<file path="config.mk">
export PLATFORM = asap7
export DESIGN_NAME = branch_cmp_serial
export DESIGN_NICKNAME = d
export VERILOG_FILES = /design/src/rtl/branch_cmp_serial.sv
export SDC_FILE = /design/constraint.sdc
export NUM_CORES = 1
export LEC_CHECK = 0
export BUFFER_PORTS_ARGS = -buffer_cell BUFx3_ASAP7_75t_R
export CAP_MARGIN = 15
export CORE_AREA = 1 1 13.7 17
export CORNER = BC
export DETAILED_ROUTE_END_ITERATION = 10
export DIE_AREA = 0 0 14.7 18
export SETUP_SLACK_MARGIN = 30.0
export SLEW_MARGIN = 10
export SYNTH_ARGS = -nofsm -noshare
export SYNTH_HDL_FRONTEND = slang
export SYNTH_SLANG_ARGS = --single-unit
</file>
<file path="constraint.sdc">
# times in ps, capacitances in fF
create_clock -name i_clk -period 230 [get_ports i_clk]
set_input_delay 11.5 -clock i_clk [delete_from_list [all_inputs] [get_ports i_clk]]
set_output_delay 11.5 -clock i_clk [all_outputs]
set_load 10 [all_outputs]
</file>
<file path="src/rtl/branch_cmp_serial.sv">
`default_nettype none
// +--------------------------------------------------------------------------+
// | branch_cmp_serial : MSB-first serial branch comparator (BR_LESS/EQUAL)    |
// | Option macro: BRC_EARLY_EXIT_EN (stop at first differing bit)             |
// | Rev 1.0                                                                   |
// +--------------------------------------------------------------------------+

module comparator_1bit (
  input  logic a,
  input  logic b,
  output logic greater,
  output logic equal,
  output logic less
);
  assign greater = a & ~b;
  assign equal   = ~(a ^ b);
  assign less    = ~a & b;
endmodule

module branch_cmp_serial #(
  parameter int WIDTH = 32
) (
  input  logic             i_clk,
  input  logic             i_rst_n,
  input  logic             i_start,
  input  logic [WIDTH-1:0] i_rs1_data,
  input  logic [WIDTH-1:0] i_rs2_data,
  input  logic             i_br_un,
  output logic             o_busy,
  output logic             o_done,
  output logic             o_br_less,
  output logic             o_br_equal
);

  localparam int IW = (WIDTH > 1) ? $clog2(WIDTH) : 1;
  localparam logic [IW-1:0] C_IDX_MSB = IW'(WIDTH - 1);

  typedef enum logic [1:0] {
    S_IDLE = 2'd0,
    S_CMP  = 2'd1,
    S_DONE = 2'd2
  } state_t;

  state_t           r_state;
  logic [WIDTH-1:0] r_op_a;
  logic [WIDTH-1:0] r_op_b;
  logic             r_br_un;
  logic [IW-1:0]    r_idx;

  logic w_bit_a;
  logic w_bit_b;
  logic w_gt_1;
  logic w_eq_1;
  logic w_lt_1;
  logic w_bit_less;

  assign w_bit_a = r_op_a[r_idx];
  assign w_bit_b = r_op_b[r_idx];

  comparator_1bit u_cmp (
    .a       (w_bit_a),
    .b       (w_bit_b),
    .greater (w_gt_1),
    .equal   (w_eq_1),
    .less    (w_lt_1)
  );

  // A signed sign-bit mismatch flips the sense: the side holding the 1 is negative.
  assign w_bit_less = (!r_br_un && (r_idx == C_IDX_MSB)) ? w_gt_1 : w_lt_1;

`ifndef BRC_EARLY_EXIT_EN
  logic r_found;
  logic r_found_less;
`endif

  always_ff @(posedge i_clk or negedge i_rst_n) begin
    if (!i_rst_n) begin
      r_state      <= S_IDLE;
      r_op_a       <= '0;
      r_op_b       <= '0;
      r_br_un      <= 1'b0;
      r_idx        <= '0;
      o_busy       <= 1'b0;
      o_done       <= 1'b0;
      o_br_less    <= 1'b0;
      o_br_equal   <= 1'b0;
`ifndef BRC_EARLY_EXIT_EN
      r_found      <= 1'b0;
      r_found_less <= 1'b0;
`endif
    end else begin
      case (r_state)
        S_IDLE: begin
          o_done <= 1'b0;
          if (i_start) begin
            r_op_a     <= i_rs1_data;
            r_op_b     <= i_rs2_data;
            r_br_un    <= i_br_un;
            r_idx      <= C_IDX_MSB;
            o_busy     <= 1'b1;
            o_br_less  <= 1'b0;
            o_br_equal <= 1'b0;
`ifndef BRC_EARLY_EXIT_EN
            r_found      <= 1'b0;
            r_found_less <= 1'b0;
`endif
            r_state    <= S_CMP;
          end
        end

        S_CMP: begin
`ifdef BRC_EARLY_EXIT_EN
          if (!w_eq_1) begin
            o_br_less  <= w_bit_less;
            o_br_equal <= 1'b0;
            o_done     <= 1'b1;
            r_state    <= S_DONE;
          end else if (r_idx == '0) begin
            o_br_less  <= 1'b0;
            o_br_equal <= 1'b1;
            o_done     <= 1'b1;
            r_state    <= S_DONE;
          end else begin
            r_idx <= r_idx - IW'(1);
          end
`else
          // Only the most significant differing bit is allowed to decide.
          if (!r_found && !w_eq_1) begin
            r_found      <= 1'b1;
            r_found_less <= w_bit_less;
          end
          if (r_idx == '0) begin
            if (r_found) begin
              o_br_less  <= r_found_less;
              o_br_equal <= 1'b0;
            end else if (!w_eq_1) begin
              o_br_less  <= w_bit_less;
              o_br_equal <= 1'b0;
            end else begin
              o_br_less  <= 1'b0;
              o_br_equal <= 1'b1;
            end
            o_done  <= 1'b1;
            r_state <= S_DONE;
          end else begin
            r_idx <= r_idx - IW'(1);
          end
`endif
        end

        S_DONE: begin
          o_done  <= 1'b0;
          o_busy  <= 1'b0;
          r_state <= S_IDLE;
        end

        default: begin
          o_done  <= 1'b0;
          o_busy  <= 1'b0;
          r_state <= S_IDLE;
        end
      endcase
    end
  end

endmodule
`default_nettype wire

</file>
==> metrics.yaml, run 1 <==
setup_violations: 4
root_buffer: "BUFx4"
layout_commonest_cell: "BUFx2"
setup_ws_ps: -14.0
cp_num_cells: 9
ios: 72
fillers: 1019
fin_crit_ps: 244
path_cells: "BUFx3 -> INVx2 -> AND3x2 -> OA211x2 -> OR5x1 -> OAI22x1 -> AND5x1 -> AOI21x1 -> OA211x2"
grt_pass1_wl_mm: 2.18
fin_util_pct: 43.7
antenna_cells: 0
crit_path_top_delay_cell: "DFFASRHQNx1"
syn-instance-count: 413
power.leakage_nw: 44.5
status: "complete, but fails checks"
ctsLongestPathBuffers: 2
critPathBufInv: 2
cp_max_fo: 5
drv_cap: 0
fp-row-count: 58
grt_max_degree: 47
fin_crit_sh_pct: 106
die_h_um: 18
synth_xor_area_share_pct: 0.821
maxSlewViolCount: 0
htreeDepth: 3
cpMostUsedCell: "OA211x2"
reg2reg_slack_ps: -14
start_util_pct: 29.6
die-area_um2: 265
drive_gt1_share_pct: 49.0
num-nets-final: 813
synth-compound-area-share_pct: 19.3
vias: 4873
final_hold_viol_count: 0
netlist_area_um2: 58.6
r2r_end: "r_found_less"
violations: "setup timing"
endpoint: "r_found_less"
rsz0062_at_grt: "yes"
crit_family: "simple AND/OR/NAND/NOR gates"
max_stage_delay_ps: 48
drt-initial-drc-count: 178
final_cell_mix: "BUFx2 (166), BUFx3 (100), DFFASRHQNx1 (78), TIEHIx1 (78), AO21x1 (70)"
overflow: 0
wl_mm: 1.35
worst_clock_skew_ps: 3.59
syn_area_per_cell_um2: 0.142
fmax_mhz: 4100
crit_type: "reg2reg"
ir_drop_uv: 7990
dieWidth_um: 14.7
drc: 0
cts_setup_buffers: 0
worst_slew_pin_slew_ps: 124
placed_cells: 685
ys_types: 29
synthSimpleGateAreaFrac_pct: 21.6
r2r_cells: 9
crit_start: "r_idx[3]"
seq_area_frac_synth_pct: 50.4
worstSetupEndpointType: "flop"
gp_congestion: 0.586
cp-start-kind: "flop"
p_per_area_nw_per_um2: 35100
grt_usage_pct: 6.43
wl_per_cell_um: 1.55
numCtsBuffers: 9
crit_arrival_ps: 286
cp.required_ps: 272
io_buffers: 71
area_delta_synth_final_pct: 47.6
clock_latency_ps: 48
synthAdderAreaFrac_pct: 0
cts.sinks: 78
ys_ff_latch: 78
slew_headroom_pct: 61.4
cts_tree: "built"
dr.pass1.iters: 4
synth_comb_area_leader: "simple AND/OR/NAND/NOR gates"
ant_nets: 0
core_area_um2: 198
hold_path.class: "in2async"
avgViaCountPerCell: 5.63
path_clk_slew_ps: 18
grt_pass1_vias: 4720
ys_warn_count: 1
regToRegStartpoint: "r_idx[3]"
finalNonFillerCells: 865
place_hpwl_um: 991
-- through the flow --
step | setup WS (ps) | cell area, um^2 | setup TNS (ps) | hold WS, ps | power (mW)
2_1_floorplan | -9.80 | 62.0 | -19.7 | -5.40 | 2.20
3_3_place_gp | -8.74 | 72.6 | -24.3 | 21.8 | 2.49
3_5_place_dp | -12.1 | 72.6 | -34.4 | 21.4 | 2.50
4_1_cts | -13.6 | 84.8 | -43.2 | -13.9 | 3.03
5_1_grt | -19.8 | 86.5 | -68.9 | 1.38 | 3.14
6_report | -14.0 | 86.5 | -45.0 | 0.931 | 3.04
-- registers in the layout (all words and copies together), names as in the netlist --
name and count:
r_br_un 1, r_idx 5, r_state 2, o_br_less 1, o_busy 1, r_op_b 32, r_op_a 32, r_found_less 1
o_done 1, r_found 1, o_br_equal 1
-- synthesized netlist by cell type --
cell type	n	share of area [%]
OA22x2	1	0.25
INVx2	1	0.099
AND3x1	18	2.7
OAI21x1	1	0.20
AND4x1	1	0.17
OA211x2	33	6.6
NAND2x1	34	5.1
BUFx3	1	0.15
AND5x1	1	0.20
XNOR2x2	3	0.82
BUFx6f	2	0.50
BUFx2	21	2.6
AO21x1	71	11
OR2x2	1	0.15
OAI22x1	2	0.50
OR4x1	1	0.17
AO221x1	1	0.25
OR5x1	4	0.80
TIEHIx1	1	0.075
BUFx12f	1	0.45
AND2x2	36	5.4
NOR2x1	36	5.4
OR3x1	9	1.3
BUFx4f	2	0.40
AO32x1	1	0.20
DFFASRHQNx1	78	50
INVx1	47	3.5
NAND3x1	1	0.27
AOI21x1	4	0.80
-- timing repair --
item,in CTS,in global routing
setup endpoints to repair,6,6
cloned,0,0
hold endpoints to repair,99,12
hold buffers,141,24
gates resized for setup,4,0
pin swaps,3,2
-- report_power, final --
part	leakage (nW)	switching [mW]	total (mW)	internal (mW)
combinational	34.2	0.744	1.67	0.922
clock	1.45	0.171	0.352	0.181
sequential	8.94	0.169	1.02	0.849
-- cells by family after synthesis --
logic type	Yosys count
simple gates	142
xor+xnor	3
compound gates	114
buf+inv	75
flops	78
other cells	1
-- worst register-to-register path, stage by stage, from the launching register on --
cell and delay, ps:
DFFASRHQNx1 48, BUFx3 20, INVx2 6, AND3x2 16
OA211x2 26, OR5x1 34, OAI22x1 19, AND5x1 34
AOI21x1 7, OA211x2 28
-- worst min-delay path by stage --
stage	startpoint	to	slack, ps	cells after the start
final	i_rst_n	r_op_b[15]	0.9	4
after global placement	i_rst_n	r_op_b[13]	22	1
after detailed placement	i_rst_n	r_op_b[13]	21	1
after CTS	i_rs1_data[7]	r_op_a[7]	-14	3
after floorplan	i_rst_n	o_br_equal	-5	0
after global routing	i_rst_n	r_op_b[22]	1	4
-- per-layer routing --
layer	share of wire [%]	up-vias	track usage (%)	wire, um
M1	-	1952	-	-
M2	37	2672	13.5	502
M3	53	198	13.9	711
M4	5.4	51	1.56	72
M5	4.3	0	2.39	58
M6	0	0	0	0
M7	0	-	0	0
-- layout make-up --
type | count | area [um^2] | area share (%)
clock buffers | 13 | 1.63 | 1.89
clock inverters | 2 | 0.160 | 0.185
inverters | 48 | 2.14 | 2.48
multi-input cells | 259 | 24.6 | 28.4
flip-flops and latches | 78 | 29.6 | 34.2
well taps | 116 | 3.38 | 3.91
tie cells | 78 | 3.41 | 3.94
repair buffers | 271 | 21.7 | 25.0
(Power assumes the default switching activity.)
==> run 2, diff against run 1 <==
--- a/config.mk
+++ b/config.mk
@@ -9,9 +9,11 @@
 export CAP_MARGIN = 15
 export CORE_AREA = 1 1 13.7 17
 export CORNER = BC
+export CTS_CLUSTER_SIZE = 25
 export DETAILED_ROUTE_END_ITERATION = 10
 export DIE_AREA = 0 0 14.7 18
 export SETUP_SLACK_MARGIN = 30.0
+export SKIP_CTS_REPAIR_TIMING = 1
 export SLEW_MARGIN = 10
 export SYNTH_ARGS = -nofsm -noshare
 export SYNTH_HDL_FRONTEND = slang
==> metrics.yaml, run 2 (synthesis results as in run 1) <==
status: "complete, but fails checks"
violations: "hold timing, setup timing"
stdcell_area_um2: 84.8  # -2.0%
crit_arrival_ps: 287  # about the same
vias: 4737  # -2.8%
largestRegisters: "r_op_a x32, r_op_b x32, r_idx x5"
fillers: 1008  # -1.1%
placed_cells: 685  # unchanged
grt_pass1_vias: 4060  # -14%
area_delta_synth_final_pct: 44.6
grt_pass1_wl_mm: 1.99  # -8.9%
numCtsBuffers: 9  # unchanged
place_hpwl_um: 991  # unchanged
max_stage_delay_ps: 48  # about the same
fp-row-count: 58  # unchanged
drv_cap: 0  # unchanged
rsz0062_at_grt: "yes"
io_buffers: 71  # unchanged
layout_commonest_cell: "BUFx2"
setup_ws_ps: -14.6  # -0.602 ps
cts_tree: "built"
cts.sinks: 78  # unchanged
gp_congestion: 0.586  # unchanged
crit_type: "reg2reg"
num-nets-final: 789  # -3.0%
die_h_um: 18  # unchanged
cp-start-kind: "flop"
ir_drop_uv: 8000  # +0.17%
path_clk_slew_ps: 18  # about the same
worst_slew_pin_slew_ps: 128  # +4.79 ps
wl_per_cell_um: 1.57  # +1.2%
dieWidth_um: 14.7  # unchanged
die-area_um2: 265  # unchanged
ctsLongestPathBuffers: 2  # unchanged
grt_usage_pct: 5.91  # -0.53 points
ios: 72  # unchanged
cp_max_fo: 5  # unchanged
slew_headroom_pct: 59.9  # -1.5 points
fin_crit_ps: 245  # +0.602 ps
post_dp_cell_area_um2: 72.6  # unchanged
setup_violations: 4  # unchanged
hold_path.class: "in2reg"
whs_ps: -13.0  # -13.9 ps
power.total_mw: 3.03  # -0.23%
drt-initial-drc-count: 139  # -22%
start_util_pct: 29.6  # unchanged
finalNonFillerCells: 841  # -2.8%
antenna_cells: 0  # unchanged
p_per_area_nw_per_um2: 35700  # +1.8%
power.leakage_nw: 43.5  # -2.2%
dr.pass1.iters: 4  # unchanged
path_cells: "BUFx3 -> INVx2 -> AND3x2 -> OA211x2 -> OR5x1 -> OAI22x1 -> AND5x1 -> AOI21x1 -> OA211x2"
r2r_cells: 9  # unchanged
maxSlewViolCount: 0  # unchanged
dp_slack_ps: -12.1  # unchanged
worst_clock_skew_ps: 3.79  # +0.195 ps
hold_depth: 3
root_buffer: "BUFx4"
crit_path_top_delay_cell: "DFFASRHQNx1"
grt_max_degree: 47  # unchanged
clock_latency_ps: 48  # about the same
htreeDepth: 3  # unchanged
final_cell_mix: "BUFx2 (142), BUFx3 (99), DFFASRHQNx1 (78), TIEHIx1 (78), AO21x1 (70)"
ant_nets: 0  # unchanged
cp.required_ps: 272  # about the same
fin_crit_sh_pct: 106  # +0.26 points
fmax_mhz: 4090  # -0.25%
overflow: 0  # unchanged
final_hold_viol_count: 12  # +12
drive_gt1_share_pct: 47.4  # -1.6 points
core_area_um2: 198  # unchanged
drc: 0  # unchanged
wl_mm: 1.32  # -1.6%
cpMostUsedCell: "OA211x2"
avgViaCountPerCell: 5.63  # about the same
worstSetupEndpointType: "flop"
run 2: layout make-up:
class                           instances  area [um^2]  share of cell area [%]
Clock buffer                           13         1.63                    1.93
Clock inverter                          2        0.160                   0.189
Inverter                               48         2.16                    2.54
Multi-Input combinational cell        259         24.6                    29.0
Sequential cell                        78         29.6                    34.9
Tap cell                              116         3.38                    3.99
Tie cell                               78         3.41                    4.02
Timing Repair Buffer                  247         19.9                    23.5
run 2: through the flow:
step / utilization [%] / setup TNS, ps
after global routing: 42.9 / -71.6
after floorplan: - / -19.7
after CTS: 37.6 / -48.1
after detailed placement: 36.7 / -34.4
after global placement: 36.7 / -24.3
final: 42.9 / -46.4
run 2: per-layer routing:
layer | vias up | wire, um | part of all wire (%) | GRT usage, %
M5 | 0 | 59 | 4.5 | 2.39
M3 | 183 | 696 | 53 | 12.1
M4 | 51 | 68 | 5.1 | 1.46
M2 | 2599 | 499 | 38 | 13.0
M1 | 1904 | - | - | -
M6 | 0 | 0 | 0 | 0
M7 | - | 0 | 0 | 0
run 2: path summary, 6_finish.rpt:
path                       slack (ps)            from      endpoint
setup / recovery                  -15        r_idx[3]  r_found_less
hold / removal                    -13  i_rs1_data[14]    r_op_a[14]
setup reg to reg                  -15        r_idx[3]  r_found_less
min in group asynchronous           1         i_rst_n    r_op_b[15]
hold reg to reg                    39      o_br_equal    o_br_equal
max in group asynchronous         177         i_rst_n    r_op_a[15]
run 2: where the power goes:
part / switching (mW) / internal, mW
sequential: 0.170 / 0.849
combinational: 0.741 / 0.916
clock: 0.171 / 0.181
run 2: critical path: cells and delay by family (launching register included):
family	cells	cell delay (ps)
AND/OR/NAND/NOR	3	84
AO/OA/AOI/OAI	4	80
flip-flops	1	48
buffers and inverters	2	26
==> run 3, diff against run 2 <==
--- a/config.mk
+++ b/config.mk
@@ -5,13 +5,14 @@
 export SDC_FILE = /design/constraint.sdc
 export NUM_CORES = 1
 export LEC_CHECK = 0
+export ABC_AREA = 1
 export BUFFER_PORTS_ARGS = -buffer_cell BUFx3_ASAP7_75t_R
 export CAP_MARGIN = 15
-export CORE_AREA = 1 1 13.7 17
+export CORE_AREA = 1 1 14.4 17.9
 export CORNER = BC
 export CTS_CLUSTER_SIZE = 25
 export DETAILED_ROUTE_END_ITERATION = 10
-export DIE_AREA = 0 0 14.7 18
+export DIE_AREA = 0 0 15.4 18.9
 export SETUP_SLACK_MARGIN = 30.0
 export SKIP_CTS_REPAIR_TIMING = 1
 export SLEW_MARGIN = 10
==> metrics.yaml, run 3 <==
cts_tree: "built"
root_buffer: "BUFx4"
cp-start-kind: "flop"
path_cells: "BUFx3 -> NAND2x1 -> INVx1 -> OAI21x1 -> AOI21x1 -> OAI21x1 -> NAND2x1 -> NAND2x2 -> XOR2x1 -> OAI21x1 -> NAND2x2"
die_h_um: 18.9  # +5.0%
area_delta_synth_final_pct: 44.1
largestRegisters: "r_op_a x32, r_op_b x32, r_idx x5"
core_area_um2: 223  # +13%
slew_headroom_pct: 56.9  # -3.0 points
drv_cap: 0  # unchanged
cp.required_ps: 266  # -7 ps
die-area_um2: 291  # +10%
p_per_area_nw_per_um2: 38900  # +8.9%
p_sw_mw: 1.57  # +45%
pwr-share-clk_pct: 8.8  # -2.8 points
async_flop_share_pct: 100  # unchanged
wl_mm: 1.44  # +8.8%
crit_path_top_delay_cell: "DFFASRHQNx1"
m2_length_um: 537  # +7.6%
yosysTopAreaCellShare_pct: 44.7  # -5.7 points
syn-instance-count: 488  # +18%
intPower_mw: 2.13  # +9.6%
htreeDepth: 3  # unchanged
finalNonFillerCells: 950  # +13%
antenna_cells: 0  # unchanged
numCtsBuffers: 9  # unchanged
dieWidth_um: 15.4  # +4.8%
netlist_area_um2: 66.1  # +13%
critPathBufInv: 2  # unchanged
power_frac_comb_pct: 61.7  # +7.0 points
cp_max_fo: 16  # +11
ant_nets: 0  # unchanged
setup_violations: 2  # -2
layout_commonest_cell: "BUFx2"
num-nets-final: 889  # +13%
status: "complete, but fails checks"
grt_pass1_vias: 4493  # +11%
ys_warn_count: 1  # unchanged
overflow: 0  # unchanged
seq_area_frac_synth_pct: 44.7  # -5.7 points
fp-row-count: 62  # +6.9%
clock_latency_ps: 50  # +2 ps
seqPwrFrac_pct: 29.4  # -4.2 points
drc: 0  # unchanged
ys_ff_latch: 78  # unchanged
fin_crit_ps: 235  # -10.1 ps
power.total_mw: 3.70  # +22%
fmax_mhz: 4260  # +4.3%
ctsLongestPathBuffers: 2  # unchanged
yosysMostFrequentCell: "NOR2x1"
worst_clock_skew_ps: 3.14  # -0.650 ps
post_dp_cell_area_um2: 79.5  # +9.5%
vias: 5158  # +8.9%
cpMostUsedCell: "OAI21x1"
synth.largest_area_cell: "DFFASRHQNx1"
grt_max_degree: 79  # +68%
ios: 72  # unchanged
wl_m3_um: 762  # +9.5%
grt_pass1_wl_mm: 2.19  # +10%
place_hpwl_mm: 1.05  # +6.2%
io_buffers: 71  # unchanged
switching_share_pct: 42.4  # +6.7 points
violations: "hold timing, setup timing"
fillers: 1148  # +14%
power.leakage_nw: 48.2  # +11%
synth_area_leaders: "DFFASRHQNx1 (45%), NOR2x1 (13%), AO21x1 (9.5%)"
crit_family: "simple AND/OR/NAND/NOR gates"
final_hold_viol_count: 13  # +1
crit_arrival_ps: 270  # -17 ps
max_stage_delay_ps: 48  # about the same
avgViaCountPerCell: 5.43  # -3.6%
syn_area_per_cell_um2: 0.135  # -4.6%
top_layer_used: "M5"
synth_common_cells: "NOR2x1 (100), DFFASRHQNx1 (78), AO21x1 (72), INVx1 (61), OAI21x1 (38)"
ir_drop_uv: 8720  # +8.9%
placed_cells: 759  # +11%
m4_length_um: 75  # +10%
start_util_pct: 29.6  # about the same
cts.sinks: 78  # unchanged
synth_ff_type: "DFFASRHQNx1"
wl_per_cell_um: 1.51  # -3.7%
whs_ps: -26.8  # -13.8 ps
worst_slew_pin_slew_ps: 138  # +9.48 ps
crit_type: "reg2reg"
rsz0062_at_grt: "yes"
gp_congestion: 0.532  # -9.2%
grt_usage_pct: 5.88  # -0.031 points
stdcell_area_um2: 95.3  # +12%
path_clk_slew_ps: 20  # +2 ps
hold_path.class: "in2reg"
fin_crit_sh_pct: 102  # -4.4 points
ys_types: 25  # -14%
drive_gt1_share_pct: 39.3  # -8.1 points
maxSlewViolCount: 0  # unchanged
drt-initial-drc-count: 100  # -28%
worstSetupEndpointType: "flop"
final_cell_mix: "BUFx2 (161), BUFx3 (100), NOR2x1 (99)"
setup_ws_ps: -4.50  # +10.1 ps
dr.pass1.iters: 4  # unchanged
-- run 3: cell types whose count changed in the layout (fill, tap and decap cells not counted), moves of 4 or more --
cell / before / now
OR2x2: 1 / 6
NOR2x2: 0 / 6
OAI21x1: 1 / 38
OA211x2: 33 / 0
OR5x1: 4 / 0
AND3x1: 15 / 7
OR3x1: 9 / 0
AOI21x1: 4 / 27
AND2x2: 36 / 13
NAND2x2: 0 / 5
INVx1: 44 / 61
NOR2x1: 36 / 99
BUFx2: 142 / 161
-- run 3: cell type report --
class / instances / area [um^2] / area share [%]
multi-input cells: 318 / 31.3 / 32.9
flip-flops and latches: 78 / 29.6 / 31.0
repair buffers: 272 / 22.7 / 23.8
well taps: 124 / 3.62 / 3.80
tie cells: 78 / 3.41 / 3.58
inverters: 64 / 2.99 / 3.14
clock buffers: 11 / 1.22 / 1.29
clock inverters: 5 / 0.394 / 0.413
-- run 3: worst paths after layout --
path	start	endpoint	slack [ps]	cells past startpoint
max in group asynchronous	i_rst_n	r_op_a[25]	166	5
hold / removal	i_rs1_data[20]	r_op_a[20]	-27	2
setup reg to reg	r_idx[0]	r_found_less	-5	11
setup / recovery	r_idx[0]	r_found_less	-5	11
hold reg to reg	o_done	o_done	48	2
min in group asynchronous	i_rst_n	r_op_b[16]	4	5
-- run 3: metal layers --
layer | up-vias | track usage (%)
M7 | - | 0
M6 | 0 | 0
M5 | 0 | 2.74
M4 | 53 | 1.74
M3 | 201 | 11.9
M2 | 2784 | 12.4
M1 | 2120 | -
-- run 3: stage by stage --
step                      hold slack [ps]  TNS [ps]  worst slack [ps]  utilization [%]
after floorplan                     -5.40     -1.05             -1.05                -
after global placement               25.4     -28.5             -11.7             35.6
after detailed placement             25.5     -44.5             -14.8             35.6
after CTS                           -30.3     -60.9             -18.9             36.3
after global routing                -29.7     -30.2             -11.1             42.7
final                               -26.8     -8.51             -4.50             42.7
-- run 3: power groups by stage --
| stage | sequential (mW) | combinational [mW] | clock (mW) |
|---|---|---|---|
| after floorplan | 1.07 | 1.66 | 0 |
| after global placement | 1.11 | 1.87 | 0 |
| after detailed placement | 1.11 | 1.89 | 0 |
| after CTS | 1.09 | 1.89 | 0.334 |
| after global routing | 1.11 | 2.39 | 0.348 |
| final | 1.09 | 2.29 | 0.328 |
-- run 3: logic make-up after synthesis --
logic type,after synthesis,synth area share (%)
AND/OR/NAND/NOR,175,24.3
AO/OA/AOI/OAI,142,22.2
buffers and inverters,91,8.47
flip-flops,78,44.7
XOR/XNOR,1,0.265
other,1,0.0662
